===== src/rtl/distancias_busca.sv =====
// Nearest-target search over an occupancy grid: scans rings around the latched
// position, one candidate per cycle, across the enabled quadrants.
module distancias_busca #(
   parameter int TamanhoMalha     = 8,
   parameter int tamanhoDistancia = 8
) (
   input  logic                        clock,
   input  logic                        reset,
   input  logic [tamanhoDistancia-1:0] posicaoAtualnoEixoX,
   input  logic [tamanhoDistancia-1:0] posicaoAtualnoEixoY,
   input  logic                        novoDado,
   input  logic [1:0]                  malha [TamanhoMalha*TamanhoMalha],
   input  logic [3:0]                  enable,
   output logic                        operacaoFinalizada,
   output logic [tamanhoDistancia-1:0] destinoX,
   output logic [tamanhoDistancia-1:0] destinoY
);
   localparam int DW = tamanhoDistancia;
   localparam int CW = tamanhoDistancia + 2;
   localparam logic        [DW-1:0] TU = DW'(TamanhoMalha);
   localparam logic        [DW-1:0] RMAX = DW'(TamanhoMalha - 1);
   localparam logic signed [CW-1:0] TS = CW'(TamanhoMalha);

   typedef enum logic [1:0] {IDLE, SEARCH, DONE} state_t;

   state_t        r_state;
   logic [DW-1:0] r_px, r_py, r_r;
   logic [DW:0]   r_k;
   logic [1:0]    r_q;
   logic [3:0]    r_en;
   logic          r_imm;

   // Quadrant q (0..3) is enabled by enable bit 3-q.
   function automatic logic [1:0] f_first(input logic [3:0] en);
      logic [1:0] q;
      q = 2'd0;
      for (int i = 3; i >= 0; i--)
         if (en[3-i]) q = i[1:0];
      return q;
   endfunction

   logic       w_nq_ok;
   logic [1:0] w_nq;
   always_comb begin
      w_nq_ok = 1'b0;
      w_nq    = r_q;
      for (int i = 3; i >= 0; i--)
         if (i > int'(r_q) && r_en[3-i]) begin
            w_nq_ok = 1'b1;
            w_nq    = i[1:0];
         end
   end

   logic signed [CW-1:0] w_r, w_k, w_dx, w_dy, w_cx, w_cy;
   logic                 w_in, w_hit, w_last_k;
   int                   w_idx;
   always_comb begin
      w_r  = $signed({2'b00, r_r});
      w_k  = $signed({1'b0, r_k});
      w_dx = (w_k <= w_r) ? w_r : (w_r + w_r - w_k);
      w_dy = (w_k <= w_r) ? w_k : w_r;
      // Odd quadrants go left (-X); upper two go back (-Y).
      w_cx = r_q[0] ? ($signed({2'b00, r_px}) - w_dx) : ($signed({2'b00, r_px}) + w_dx);
      w_cy = r_q[1] ? ($signed({2'b00, r_py}) - w_dy) : ($signed({2'b00, r_py}) + w_dy);
      w_in  = !w_cx[CW-1] && !w_cy[CW-1] && (w_cx < TS) && (w_cy < TS);
      w_idx = w_in ? (int'(w_cx) + int'(w_cy) * TamanhoMalha) : 0;
      w_hit = w_in && (malha[w_idx] == 2'b11);
      w_last_k = (r_k == {r_r, 1'b0});
   end

   always_ff @(posedge clock or negedge reset) begin
      if (!reset) begin
         r_state            <= IDLE;
         r_px               <= '0;
         r_py               <= '0;
         r_r                <= '0;
         r_k                <= '0;
         r_q                <= '0;
         r_en               <= '0;
         r_imm              <= 1'b0;
         operacaoFinalizada <= 1'b0;
         destinoX           <= '0;
         destinoY           <= '0;
      end else begin
         case (r_state)
            IDLE, DONE: if (novoDado) begin
               r_px               <= posicaoAtualnoEixoX;
               r_py               <= posicaoAtualnoEixoY;
               r_en               <= enable;
               operacaoFinalizada <= 1'b0;
               // Degenerate requests still take one cycle so the flag lands at E0+1.
               r_imm   <= (posicaoAtualnoEixoX >= TU) || (posicaoAtualnoEixoY >= TU) || (enable == 4'b0000);
               r_r     <= DW'(1);
               r_k     <= '0;
               r_q     <= f_first(enable);
               r_state <= SEARCH;
            end
            SEARCH: begin
               if (r_imm) begin
                  destinoX           <= r_px;
                  destinoY           <= r_py;
                  operacaoFinalizada <= 1'b1;
                  r_state            <= DONE;
               end else if (w_hit) begin
                  destinoX           <= w_cx[DW-1:0];
                  destinoY           <= w_cy[DW-1:0];
                  operacaoFinalizada <= 1'b1;
                  r_state            <= DONE;
               end else if (!w_last_k) begin
                  r_k <= r_k + 1'b1;
               end else if (w_nq_ok) begin
                  r_q <= w_nq;
                  r_k <= '0;
               end else if (r_r == RMAX) begin
                  destinoX           <= r_px;
                  destinoY           <= r_py;
                  operacaoFinalizada <= 1'b1;
                  r_state            <= DONE;
               end else begin
                  r_r <= r_r + 1'b1;
                  r_q <= f_first(r_en);
                  r_k <= '0;
               end
            end
            default: r_state <= IDLE;
         endcase
      end
   end
endmodule


===== config.mk =====
export PLATFORM = asap7
export DESIGN_NAME = distancias_busca
export DESIGN_NICKNAME = d
export VERILOG_FILES = /design/src/rtl/distancias_busca.sv
export SDC_FILE = /design/constraint.sdc
export NUM_CORES = 1
export LEC_CHECK = 0
export BUFFER_PORTS_ARGS = -buffer_cell BUFx3_ASAP7_75t_R
export CAP_MARGIN = 20
export CELL_PAD_IN_SITES_DETAIL_PLACEMENT = 1
export CELL_PAD_IN_SITES_GLOBAL_PLACEMENT = 2
export CORE_MARGIN = 1
export CORE_UTILIZATION = 36
export CORNER = TC
export CTS_CLUSTER_SIZE = 10
export DETAILED_ROUTE_END_ITERATION = 8
export PLACE_DENSITY = 0.9
export SLEW_MARGIN = 20
export SYNTH_ARGS = -nofsm -noshare
export SYNTH_HDL_FRONTEND = slang
export SYNTH_SLANG_ARGS = --single-unit

===== constraint.sdc =====
# times in ps, capacitances in fF
create_clock -name clock -period 1170 [get_ports clock]
set_clock_uncertainty 15 [all_clocks]
set_input_delay 117 -clock clock [delete_from_list [all_inputs] [get_ports clock]]
set_output_delay 117 -clock clock [all_outputs]
set_load 1 [all_outputs]

===== asap7_excerpts/config.mk =====
# Excerpt of asap7/config.mk
# A value set with ?= is a default, which the design's own settings replace.
export DONT_USE_CELLS          = *x1p*_ASAP7* *xp*_ASAP7*
export DONT_USE_CELLS          += SDF* ICG*
export IO_PLACER_H             ?= M4
export IO_PLACER_V             ?= M5
export PLACE_DENSITY ?= 0.60
export MIN_ROUTING_LAYER       ?= M2
export MIN_CLK_ROUTING_LAYER   ?= M4
export MAX_ROUTING_LAYER       ?= M7

===== asap7_excerpts/tech.lef =====
# Excerpt of asap7/lef/asap7_tech_1x_201209.lef
LAYER M1
  TYPE ROUTING ;
  DIRECTION VERTICAL ;
  PITCH 0.036 ;
  WIDTH 0.018 ;
END M1
LAYER M2
  TYPE ROUTING ;
  DIRECTION HORIZONTAL ;
  WIDTH 0.018 ;
  PITCH 0.045 0.036 ;
END M2
LAYER M3
  TYPE ROUTING ;
  DIRECTION VERTICAL ;
  PITCH 0.036 ;
  WIDTH 0.018 ;
END M3
LAYER M4
  TYPE ROUTING ;
  DIRECTION HORIZONTAL ;
  PITCH 0.048 ;
  WIDTH 0.024 ;
END M4
LAYER M5
  TYPE ROUTING ;
  DIRECTION VERTICAL ;
  PITCH 0.048 ;
  WIDTH 0.024 ;
END M5
LAYER M6
  TYPE ROUTING ;
  DIRECTION HORIZONTAL ;
  PITCH 0.064 ;
  WIDTH 0.032 ;
END M6
LAYER M7
  TYPE ROUTING ;
  DIRECTION VERTICAL ;
  PITCH 0.064 ;
  WIDTH 0.032 ;
  TYPE ROUTING ;
  DIRECTION VERTICAL ;
END M7
# Excerpt of asap7/lef/asap7sc7p5t_28_R_1x_220121a.lef
SITE asap7sc7p5t
  CLASS CORE ;
  SIZE 0.054 BY 0.270 ;
END asap7sc7p5t

===== asap7_excerpts/setRC.tcl =====
# Excerpt of asap7/setRC.tcl
# kohm/um and fF/um, for estimates until the routed wires are extracted.
set_layer_rc -layer M2 -resistance 4.62311E-02 -capacitance 1.84542E-01
set_layer_rc -layer M3 -resistance 3.63251E-02 -capacitance 1.53955E-01
set_layer_rc -layer M4 -resistance 2.03083E-02 -capacitance 1.89434E-01
set_layer_rc -layer M5 -resistance 1.93005E-02 -capacitance 1.71593E-01
set_layer_rc -layer M6 -resistance 1.18619E-02 -capacitance 1.76146E-01
set_layer_rc -layer M7 -resistance 1.25311E-02 -capacitance 1.47030E-01
set_wire_rc -signal -resistance 3.23151E-02 -capacitance 1.73323E-01
set_wire_rc -clock -resistance 5.13971E-02 -capacitance 1.44549E-01

===== asap7_excerpts/cells.lib =====
/* Parts of the Liberty data used for synthesis and timing (excerpt, values as in the source).
   Cells: for some kinds of gate, the type with the most total area after synthesis. It also covers
   part of the worst setup path after layout. Delay tables are given for some arcs of that path, cut
   to the rows and columns near its slews and loads. Where several tables fit an arc's edges, the
   slowest sets its delay; tables that set no delay on this path are left out. Further tables are
   examples, with their first few index points only. Units and nominal conditions, the same in each
   file, are given once. Everything else is left out. */
/* asap7/lib/NLDM/asap7sc7p5t_AO_RVT_TT_nldm_211120.lib.gz */
library (asap7sc7p5t_AO_RVT_TT_nldm_211120) {
  delay_model : table_lookup;
  capacitive_load_unit (1,ff);
  leakage_power_unit : "1pW";
  time_unit : "1ps";
  voltage_unit : "1V";
  input_threshold_pct_fall : 50;
  input_threshold_pct_rise : 50;
  nom_temperature : 25;
  nom_voltage : 0.7;
  output_threshold_pct_fall : 50;
  output_threshold_pct_rise : 50;
  slew_lower_threshold_pct_fall : 10;
  slew_lower_threshold_pct_rise : 10;
  slew_upper_threshold_pct_fall : 90;
  slew_upper_threshold_pct_rise : 90;
  operating_conditions (PVT_0P7V_25C) {
    process : 1;
    temperature : 25;
    voltage : 0.7;
  }
  cell (AO21x1_ASAP7_75t_R) {
    area : 0.08748;
    leakage_power () {
      value : 121.333;
    }
    pin (Y) {
      direction : output;
      function : "(A1 * A2) + (B)";
      max_capacitance : 46.08;
    }
    pin (A1) {
      direction : input;
      capacitance : 0.556025;
      rise_capacitance : 0.556025;
      fall_capacitance : 0.547479;
    }
    pin (A2) {
      direction : input;
      capacitance : 0.57002;
      rise_capacitance : 0.57002;
      fall_capacitance : 0.56961;
    }
    pin (B) {
      direction : input;
      capacitance : 0.570737;
      rise_capacitance : 0.56451;
      fall_capacitance : 0.570737;
    }
  }
}
/* asap7/lib/NLDM/asap7sc7p5t_OA_RVT_TT_nldm_211120.lib.gz */
library (asap7sc7p5t_OA_RVT_TT_nldm_211120) {
  lu_table_template (delay_template_7x7_x1) {
    variable_1 : input_net_transition;
    variable_2 : total_output_net_capacitance;
  }
  cell (OA211x2_ASAP7_75t_R) {
    area : 0.11664;
    pin (Y) {
      direction : output;
      function : "(A1 * B * C) + (A2 * B * C)";
      max_capacitance : 92.16;
      timing () {
        related_pin : "C";
        timing_sense : positive_unate;
        timing_type : combinational;
        when : "(A1 * A2 * B)";
        cell_fall (delay_template_7x7_x1) {
          index_1 ("10, 20, 40");
          index_2 ("1.44, 2.88");
          values ( \
            "38.6479, 42.7264", \
            "42.104, 46.1781", \
            "49.774, 53.8421" \
          );
        }
      }
    }
    pin (A1) {
      direction : input;
      capacitance : 0.488092;
      rise_capacitance : 0.483123;
      fall_capacitance : 0.488092;
    }
    pin (A2) {
      direction : input;
      capacitance : 0.516908;
      rise_capacitance : 0.516651;
      fall_capacitance : 0.516908;
    }
    pin (B) {
      direction : input;
      capacitance : 0.393812;
      rise_capacitance : 0.393812;
      fall_capacitance : 0.387549;
    }
    pin (C) {
      direction : input;
      capacitance : 0.404454;
      rise_capacitance : 0.404454;
      fall_capacitance : 0.395856;
    }
  }
  cell (OA21x2_ASAP7_75t_R) {
    area : 0.10206;
    leakage_power () {
      value : 177.822;
    }
    pin (Y) {
      direction : output;
      function : "(A1 * B) + (A2 * B)";
      max_capacitance : 92.16;
    }
    pin (A1) {
      direction : input;
      capacitance : 0.554684;
      rise_capacitance : 0.547145;
      fall_capacitance : 0.554684;
    }
    pin (A2) {
      direction : input;
      capacitance : 0.584891;
      rise_capacitance : 0.583924;
      fall_capacitance : 0.584891;
    }
    pin (B) {
      direction : input;
      capacitance : 0.572654;
      rise_capacitance : 0.572654;
      fall_capacitance : 0.565111;
    }
  }
}
/* asap7/lib/NLDM/asap7sc7p5t_SEQ_RVT_TT_nldm_220123.lib */
library (asap7sc7p5t_SEQ_RVT_TT_nldm_220123) {
  power_lut_template (passive_power_template_7x1) {
    variable_1 : input_transition_time;
  }
  cell (DFFASRHQNx1_ASAP7_75t_R) {
    area : 0.37908;
    leakage_power () {
      value : 288.555;
    }
    pin (QN) {
      direction : output;
      function : "IQN";
      max_capacitance : 46.08;
    }
    pin (CLK) {
      direction : input;
      capacitance : 0.462899;
      rise_capacitance : 0.462899;
      fall_capacitance : 0.461096;
      internal_power () {
        when : "(!D * !RESETN * !SETN * !QN)";
        rise_power (passive_power_template_7x1) {
          index_1 ("5, 10");
          values ( \
            "0.267014, 0.264108" \
          );
        }
      }
    }
    pin (D) {
      direction : input;
      capacitance : 0.561679;
      rise_capacitance : 0.561679;
      fall_capacitance : 0.558755;
    }
    pin (RESETN) {
      direction : input;
      capacitance : 0.73979;
      rise_capacitance : 0.73979;
      fall_capacitance : 0.737324;
    }
    pin (SETN) {
      direction : input;
      capacitance : 1.07945;
      rise_capacitance : 1.07724;
      fall_capacitance : 1.07945;
    }
    ff (IQN,IQNN) {
      clear : "!SETN";
      clocked_on : "CLK";
      next_state : "!D";
      preset : "!RESETN";
    }
  }
}
/* asap7/lib/NLDM/asap7sc7p5t_SIMPLE_RVT_TT_nldm_211120.lib.gz */
library (asap7sc7p5t_SIMPLE_RVT_TT_nldm_211120) {
  lu_table_template (delay_template_7x7_x1) {
    variable_1 : input_net_transition;
    variable_2 : total_output_net_capacitance;
  }
  power_lut_template (power_template_7x7_x1) {
    variable_1 : input_transition_time;
    variable_2 : total_output_net_capacitance;
  }
  cell (AND2x2_ASAP7_75t_R) {
    area : 0.08748;
    pin (Y) {
      direction : output;
      function : "(A * B)";
      max_capacitance : 92.16;
      timing () {
        related_pin : "B";
        timing_sense : positive_unate;
        timing_type : combinational;
        cell_rise (delay_template_7x7_x1) {
          index_1 ("40, 80, 160");
          index_2 ("1.44, 2.88");
          values ( \
            "29.1856, 32.8519", \
            "35.9253, 39.6315", \
            "44.7857, 48.6958" \
          );
        }
      }
    }
    pin (A) {
      direction : input;
      capacitance : 0.483326;
      rise_capacitance : 0.483326;
      fall_capacitance : 0.470103;
    }
    pin (B) {
      direction : input;
      capacitance : 0.526322;
      rise_capacitance : 0.526025;
      fall_capacitance : 0.526322;
    }
  }
  cell (AND3x1_ASAP7_75t_R) {
    area : 0.08748;
    leakage_power () {
      value : 100.76;
    }
    pin (Y) {
      direction : output;
      function : "(A * B * C)";
      max_capacitance : 46.08;
      internal_power () {
        related_pin : "C";
        rise_power (power_template_7x7_x1) {
          index_1 ("5, 10, 20");
          index_2 ("0.72, 1.44, 2.88");
          values ( \
            "0.0961498, 0.100344, 0.104852", \
            "0.092988, 0.09699, 0.101525", \
            "0.0883267, 0.0919577, 0.0942104" \
          );
        }
      }
    }
    pin (A) {
      direction : input;
      capacitance : 0.589755;
      rise_capacitance : 0.589102;
      fall_capacitance : 0.589755;
    }
    pin (B) {
      direction : input;
      capacitance : 0.553015;
      rise_capacitance : 0.553015;
      fall_capacitance : 0.541101;
    }
    pin (C) {
      direction : input;
      capacitance : 0.55229;
      rise_capacitance : 0.55229;
      fall_capacitance : 0.539277;
    }
  }
  cell (OR5x1_ASAP7_75t_R) {
    area : 0.11664;
    pin (Y) {
      direction : output;
      function : "(A) + (B) + (C) + (D) + (E)";
      max_capacitance : 46.08;
      timing () {
        related_pin : "E";
        timing_sense : positive_unate;
        timing_type : combinational;
        cell_fall (delay_template_7x7_x1) {
          index_1 ("5, 10, 20, 40");
          index_2 ("0.72, 1.44, 2.88");
          values ( \
            "45.4282, 49.9858, 57.2298", \
            "46.5301, 51.051, 58.3369", \
            "48.4148, 52.9409, 60.2208", \
            "51.6454, 56.1852, 63.4548" \
          );
        }
      }
    }
    pin (A) {
      direction : input;
      capacitance : 0.516661;
      rise_capacitance : 0.516661;
      fall_capacitance : 0.515297;
    }
    pin (B) {
      direction : input;
      capacitance : 0.469667;
      rise_capacitance : 0.458156;
      fall_capacitance : 0.469667;
    }
    pin (C) {
      direction : input;
      capacitance : 0.468006;
      rise_capacitance : 0.456165;
      fall_capacitance : 0.468006;
    }
    pin (D) {
      direction : input;
      capacitance : 0.468636;
      rise_capacitance : 0.457041;
      fall_capacitance : 0.468636;
    }
    pin (E) {
      direction : input;
      capacitance : 0.505944;
      rise_capacitance : 0.493509;
      fall_capacitance : 0.505944;
    }
  }
  cell (XNOR2x2_ASAP7_75t_R) {
    area : 0.16038;
    leakage_power () {
      value : 236.537;
    }
    pin (Y) {
      direction : output;
      function : "(A * B) + (!A * !B)";
      max_capacitance : 92.16;
      timing () {
        related_pin : "A";
        timing_sense : negative_unate;
        timing_type : combinational;
        when : "!B";
        cell_fall (delay_template_7x7_x1) {
          index_1 ("5, 10, 20, 40");
          index_2 ("1.44, 2.88");
          values ( \
            "33.7579, 37.3899", \
            "35.4331, 39.0641", \
            "38.5392, 42.1549", \
            "43.2003, 46.8208" \
          );
        }
      }
    }
    pin (A) {
      direction : input;
      capacitance : 0.972655;
      rise_capacitance : 0.968393;
      fall_capacitance : 0.972655;
    }
    pin (B) {
      direction : input;
      capacitance : 0.940348;
      rise_capacitance : 0.940348;
      fall_capacitance : 0.83577;
    }
  }
}

Yosys cells after proc, flatten, opt, wreduce, memory -nomap -nowiden
Cells that the tools add are included.

Register bits: 59. Input bits: 151. Output and inout port bits: 17. Word-level logic and storage cells: 139.

$add $sub $neg: 9. $lt $le $gt $ge: 9. Equality and inequality tests: 18. Mux-type cells: 67. Bitwise gates (word level): 1. Reduce and logical (&&, ||, !) cells: 24.

Operators by type and width (number): $mux 8 (16); $mux 9 (7); $mux 2 (25); $ge 32x7->1 const B (1); $mux 32 (1); $not 32->32 (1); $mux 10 (3); $lt 10x5->1 const B (2); $pmux 9 s2 (1); $ge 8x4->1 const B (2); $ne 4x4->1 const B (4); $pmux 8 s2 (1); $add 10x13->14 (1); $reduce_and 7->1 (2); $bmux 2 s6 (1); $ne 2x2->1 const B (6); $add 8x9->10 (1); $add 9x10->10 (1); $reduce_and 5->1 (2); $sub 8x9->10 (1); $sub 9x10->10 (1); $sub 9x9->10 (1); $add 8x8->9 (1); $add 9x1->9 const B (1); other kinds (24) (45).

Longest topological paths before layout
Word-level depth: 19. Mapped depth: 32. Depth with buffers taken out: 28.

Worst setup path before layout
Ideal clock, no wire load.

Kind: register to register. Start point: register r_k[1]. End point: register r_r[4]. Library setup time: 28.6 ps. Data arrival time: 1014.3 ps. Required time: 1126.4 ps. Setup slack: 112.1 ps. Cell stages (with the launch flop): 30. Buffers on the path: 2. Clock period less this slack: 1057.9 ps. Path through: DFFASRHQNx1 -> INVx1 -> AO22x1 -> AO221x1 -> AOI21x1 -> BUFx2 -> AND3x1 -> AOI21x1 -> AND2x2 -> XNOR2x2 -> FAx1 -> INVx1 -> AND2x2 -> OR5x1 -> OA211x2 -> AO21x1 -> AND2x2 -> XNOR2x2 -> INVx1 -> FAx1 -> INVx1 -> AO21x1 -> OR5x1 -> OA211x2 -> OA211x2 -> OA21x2 -> BUFx6f -> OR3x1 -> OA21x2 -> AOI22x1.

Word-level cells in the longest chain between the ends: 17. Elaborated cells between the ends (all ways): 29. Those cells by class: 6 x add/sub; 3 x order compare; 4 x eq/ne; 8 x mux; 1 x bitwise; 7 x reduce/logical.

Ends and longest elaborated chain: from (decl) (line 28) `logic [DW:0] r_k;`; from (signal assigned) (line 110) `r_k <= r_k + 1'b1;`; branches (longest 16 deep; another with $add 10x13->14); $reduce_and 7->1 (no line) *; to (signal assigned) (line 120) `r_r <= r_r + 1'b1;`; to (decl) (line 27) `logic [DW-1:0] r_px, r_py, r_r;`.

Every way passes the cells marked *. The select of a mux whose other input is x is not followed. A chain may end at the register's enable or synchronous reset.

Worst setup path after layout
Start point: register r_k[5]. End point: register destinoX[0].

Word-level cells in the longest chain between the ends: 17. Elaborated cells between the ends (all ways): 32. Those cells by class: 6 x add/sub; 3 x order compare; 3 x eq/ne; 10 x mux; 1 x bitwise; 9 x reduce/logical.

Ends and longest elaborated chain: branches (longest 17 deep; another with $add 10x13->14); to (signal assigned) (line 100) `destinoX <= r_px;`; to (signal assigned) (line 105) `destinoX <= w_cx[DW-1:0];`; to (signal assigned) (line 115) `destinoX <= r_px;`; to (decl) (line 15) `output logic [tamanhoDistancia-1:0] destinoX,`.

Parallel ways; which one is timed is not known. The select of a mux whose other input is x is not followed.

The excerpt's cells in the synthesized netlist
Instances and area: DFFASRHQNx1 (number 59, total area 22.366 um2); AND3x1 (number 93, total area 8.136 um2); AO21x1 (number 83, total area 7.261 um2); AND2x2 (number 75, total area 6.561 um2); XNOR2x2 (number 39, total area 6.255 um2); OA21x2 (number 50, total area 5.103 um2); OA211x2 (number 28, total area 3.266 um2); OR5x1 (number 13, total area 1.516 um2); types not in the excerpt (45) (number 458, total area 48.566 um2); total (number 898, total area 109.029 um2).

Cell delays on the worst setup path of the routed design
Loads are pin plus wire capacitance. Wire resistance can move a delay away from a plain table lookup.

Kind: register to register. Launch clock arrival: 63.3 ps.

Arcs: DFFASRHQNx1 (timing arc CLK->QN, edges rise->fall, input wire delay 0.0 ps, input slew 23.2 ps, load 8.19 fF, arc delay 95.4 ps, arrival at the output 158.7 ps); XOR2x2 (timing arc B->Y, edges fall->fall, input wire delay 0.4 ps, input slew 75.1 ps, load 0.68 fF, arc delay 39.9 ps, arrival at the output 199.1 ps); OR4x1 (timing arc B->Y, edges fall->fall, input wire delay 0.1 ps, input slew 10.7 ps, load 3.00 fF, arc delay 46.4 ps, arrival at the output 245.6 ps); OR5x1 (timing arc C->Y, edges fall->fall, input wire delay 0.5 ps, input slew 30.5 ps, load 5.62 fF, arc delay 71.0 ps, arrival at the output 317.1 ps); AND3x1 (timing arc C->Y, edges fall->fall, input wire delay 0.6 ps, input slew 51.3 ps, load 1.18 fF, arc delay 29.9 ps, arrival at the output 347.6 ps); AOI21x1 (timing arc B->Y, edges fall->rise, input wire delay 0.0 ps, input slew 12.3 ps, load 4.07 fF, arc delay 25.6 ps, arrival at the output 373.3 ps); AND2x2 (timing arc B->Y, edges rise->rise, input wire delay 0.3 ps, input slew 44.0 ps, load 1.02 fF, arc delay 28.8 ps, arrival at the output 402.3 ps); XNOR2x2 (timing arc A->Y, edges rise->fall, input wire delay 0.1 ps, input slew 12.5 ps, load 2.11 fF, arc delay 37.8 ps, arrival at the output 440.2 ps); FAx1 (timing arc B->CON, edges fall->rise, input wire delay 0.1 ps, input slew 14.5 ps, load 1.70 fF, arc delay 31.3 ps, arrival at the output 471.7 ps); INVx1 (timing arc A->Y, edges rise->fall, input wire delay 0.1 ps, input slew 53.2 ps, load 2.12 fF, arc delay 23.3 ps, arrival at the output 495.1 ps); AND2x2 (timing arc B->Y, edges fall->fall, input wire delay 0.1 ps, input slew 27.0 ps, load 1.27 fF, arc delay 26.3 ps, arrival at the output 521.4 ps); OR5x1 (timing arc E->Y, edges fall->fall, input wire delay 0.1 ps, input slew 10.5 ps, load 0.49 fF, arc delay 45.2 ps, arrival at the output 566.7 ps); (+3 left out); AO21x2 (timing arc A1->Y, edges fall->fall, input wire delay 0.1 ps, input slew 18.8 ps, load 3.40 fF, arc delay 33.0 ps, arrival at the output 693.0 ps); XNOR2x1 (timing arc B->Y, edges fall->fall, input wire delay 0.2 ps, input slew 18.3 ps, load 1.91 fF, arc delay 25.9 ps, arrival at the output 719.1 ps); AND3x1 (timing arc C->Y, edges fall->fall, input wire delay 0.1 ps, input slew 22.2 ps, load 6.20 fF, arc delay 39.2 ps, arrival at the output 758.4 ps); AND4x2 (timing arc D->Y, edges fall->fall, input wire delay 0.8 ps, input slew 47.4 ps, load 5.31 fF, arc delay 39.4 ps, arrival at the output 798.5 ps); OA211x2 (timing arc C->Y, edges fall->fall, input wire delay 1.0 ps, input slew 24.0 ps, load 0.72 fF, arc delay 41.6 ps, arrival at the output 841.1 ps); OR5x1 (timing arc E->Y, edges fall->fall, input wire delay 0.1 ps, input slew 12.9 ps, load 1.28 fF, arc delay 50.5 ps, arrival at the output 891.7 ps); OA211x2 (timing arc A2->Y, edges fall->fall, input wire delay 0.1 ps, input slew 20.3 ps, load 0.46 fF, arc delay 33.2 ps, arrival at the output 925.0 ps); OA211x2 (timing arc C->Y, edges fall->fall, input wire delay 0.0 ps, input slew 12.2 ps, load 0.70 fF, arc delay 37.3 ps, arrival at the output 962.4 ps); OA21x2 (timing arc A1->Y, edges fall->fall, input wire delay 0.1 ps, input slew 12.9 ps, load 11.49 fF, arc delay 41.1 ps, arrival at the output 1003.6 ps); OAI21x1 (timing arc A1->Y, edges fall->rise, input wire delay 6.8 ps, input slew 53.7 ps, load 12.73 fF, arc delay 71.3 ps, arrival at the output 1081.6 ps); AND2x2 (timing arc B->Y, edges rise->rise, input wire delay 3.6 ps, input slew 124.9 ps, load 0.61 fF, arc delay 38.7 ps, arrival at the output 1123.9 ps); AO21x1 (timing arc B->Y, edges rise->rise, input wire delay 0.0 ps, input slew 12.0 ps, load 0.75 fF, arc delay 16.2 ps, arrival at the output 1140.2 ps).

Data arrival time: 1140.3 ps. Required time: 1200.4 ps. Setup slack: 60.2 ps.

==> flow_summary.json <==
{
  "run_status": "finished clean",
  "p_leak_nw": 109,
  "wl_m4_um": 247,
  "netlist.area_leader.share_pct": 20.5,
  "maxCapViolCount": 0,
  "stdcell_count": 1231,
  "h-tree-depth": 3,
  "ys_ff_latch": 59,
  "rsz0062_at_grt": "false",
  "start_kind": "flip-flop",
  "cts_resized": 0,
  "crit_top_cell": "OA211x2",
  "cts-root-buf": "BUFx4",
  "dr.pass1.iters": 4,
  "cp_data_arrival_time_ps": 1140,
  "required_ps": 1200,
  "start_util_pct": 36.4,
  "drt_iter0_drc": 270,
  "track_usage_pct": 10.0,
  "cts_made_buffers": 9,
  "drt-m2-wl_um": 1240,
  "yosys.area.top_type": "DFFASRHQNx1",
  "avgSynthCellArea_um2": 0.121,
  "synth_seq_area_share_pct": 20.5,
  "grt_max_degree": 60,
  "setup_ws_ps": 60.2,
  "coreArea_um2": 300,
  "crit_path_end_kind": "flip-flop",
  "tns_ps": 0,
  "wl_m3_um": 1560,
  "fmax_mhz": 901,
  "die-area_um2": 376,
  "fill_cells": 2036,
  "routabilityCongestion": 0.587,
  "crit_slowest_cell": "DFFASRHQNx1",
  "setup_viol": 0,
  "cts_setup_buffers": 0,
  "period_share_pct": 94.9,
  "ant_nets": 0,
  "hold_viol": 0,
  "max_slew.worst_pin.slew_ps": 223,
  "grt_pass1_vias": 8945,
  "slew_headroom_pct": 30.2,
  "min_period_ps": 1110,
  "clk_latency_ps": 64,
  "total_power_mw": 0.477,
  "async_reset_ff_share_pct": 100,
  "wl_um": 3180,
  "grt_pass1_wl_um": 4860,
  "ir_worst_vdd_v": 0.00110,
  "clk_pin_slew_ps": 23,
  "synth_common_cells": "AND3x1, AO21x1, AND2x2, INVx1, DFFASRHQNx1",
  "synth_most_common_cell": "AND3x1",
  "clock_path_buffers": 2,
  "max_stage_delay_ps": 95,
  "vias": 9526,
  "wire_per_inst_um": 2.58,
  "syn_area_um2": 109,
  "row_count": 64,
  "cellPowerDensity_mw_per_mm2": 3720,
  "io-pin-count": 168,
  "path_class": "flip-flop to flip-flop",
  "place.detailed.hpwl_um": 2590,
  "cts_hold_buffers": 0,
  "hold_path_depth": 2,
  "yosys_most_used_dff": "DFFASRHQNx1",
  "via_per_inst": 7.74,
  "grt-ovfl-total": 0,
  "synth_cells": 898,
  "die-height_um": 19.4,
  "area_growth_pct": 17.7,
  "reg2reg_depth": 26,
  "antenna_cells": 0,
  "yosys-top-cells-area": "DFFASRHQNx1, AND3x1, AO21x1, AND2x2, XNOR2x2",
  "layout-drive-gt1-share_pct": 43.8,
  "hp-class": "primary input to flip-flop",
  "crit_fanout": 17,
  "die_w_um": 19.4,
  "ys_warn_count": 1,
  "synth_cell_types": 53,
  "cts_tree": "done",
  "port_buffers": 167,
  "dp.cells": 1216,
  "drc_errors": 0,
  "numClockSinks": 59,
  "place_ws_ps": 76.5,
  "nets": 1258,
  "maxSlewViolCount": 0
}
[path summary, 6_finish.rpt]
path / from / endpoint / slack [ps]
max in group asynchronous: reset / destinoX[3] / 1019
max reg2reg: r_k[5] / destinoX[0] / 60
min in group asynchronous: reset / r_k[1] / 55
min: posicaoAtualnoEixoY[0] / r_py[0] / 55
min reg2reg: destinoY[2] / destinoY[2] / 55
max: r_k[5] / destinoX[0] / 60
[cell usage in the layout, fill, tap and decap left out, types with 22 or more instances in the layout]
| cell type | netlist | final |
|---|---|---|
| DFFASRHQNx1 | 59 | 59 |
| AND3x1 | 93 | 93 |
| NOR2x1 | 27 | 27 |
| OA211x2 | 28 | 28 |
| AO21x1 | 83 | 83 |
| OR2x2 | 22 | 22 |
| OA21x2 | 50 | 50 |
| OR3x1 | 30 | 30 |
| TIEHIx1 | 1 | 59 |
| BUFx3 | 3 | 183 |
| XNOR2x2 | 39 | 39 |
| AND2x2 | 75 | 75 |
| INVx1 | 73 | 73 |
| NAND2x1 | 42 | 42 |
| AND4x1 | 24 | 24 |
[sequential cells by signal, indices dropped and copies added, names as in the netlist]
| signal | flops |
|---|---|
| destinoX | 8 |
| destinoY | 8 |
| operacaoFinalizada | 1 |
| r_k | 9 |
| r_py | 8 |
| r_imm | 1 |
| r_en | 4 |
| r_px | 8 |
| r_state | 2 |
| r_q | 2 |
| r_r | 8 |
[routing by layer]
layer | part of all wire (%) | vias up | track usage [%]
M2 | 39 | 5291 | 22.8
M5 | 3.9 | 0 | 2.88
M3 | 49 | 548 | 20.7
M7 | 0 | - | 0
M4 | 7.8 | 107 | 1.97
M6 | 0 | 0 | 0
M1 | - | 3580 | -
[final cells by class]
cell class	count	area, um2	area share [%]
Clock buffer	12	1.47	1.15
Clock inverter	3	0.248	0.193
Inverter	76	3.40	2.65
Multi-Input combinational cell	711	78.5	61.2
Sequential cell	59	22.4	17.4
Tap cell	128	3.73	2.91
Tie cell	59	2.58	2.01
Timing Repair Buffer	183	16.0	12.5
[worst max-delay path: cells and delay by family, from the launching register on]
kind	cells	cell delay, ps
xor+xnor	3	104
buf+inv	1	23
compound gates	11	392
flops	1	95
fa+ha+maj	1	31
simple gates	10	415
[where the power goes]
part	total (mW)	internal [mW]	switching (mW)	leakage, nW
Sequential	0.0675	0.0581	0.00944	9.72
Combinational	0.361	0.177	0.184	97.3
Clock	0.0486	0.0242	0.0243	2.14
[logic make-up after synthesis]
| kind of cell | after synthesis | synth area share [%] |
|---|---|---|
| fa+ha+maj | 21 | 3.06 |
| compound gates | 266 | 28.2 |
| xor+xnor | 64 | 9.53 |
| flops | 59 | 20.5 |
| simple gates | 360 | 31.2 |
| buf+inv | 127 | 7.46 |
| other cells | 1 | 0.0401 |
[metrics by stage]
| stage | cell area [um2] | hold slack (ps) | util (%) |
|---|---|---|---|
| final | 128 | 55.2 | 42.8 |
| after global routing | 128 | 50.0 | 42.8 |
| after CTS | 128 | 53.2 | 42.8 |
| after detailed placement | 127 | 56.0 | 42.3 |
| after global placement | 127 | 56.0 | 42.3 |
| after floorplan | 112 | 54.2 | - |
Note: power is estimated with default switching activity, not from simulation.
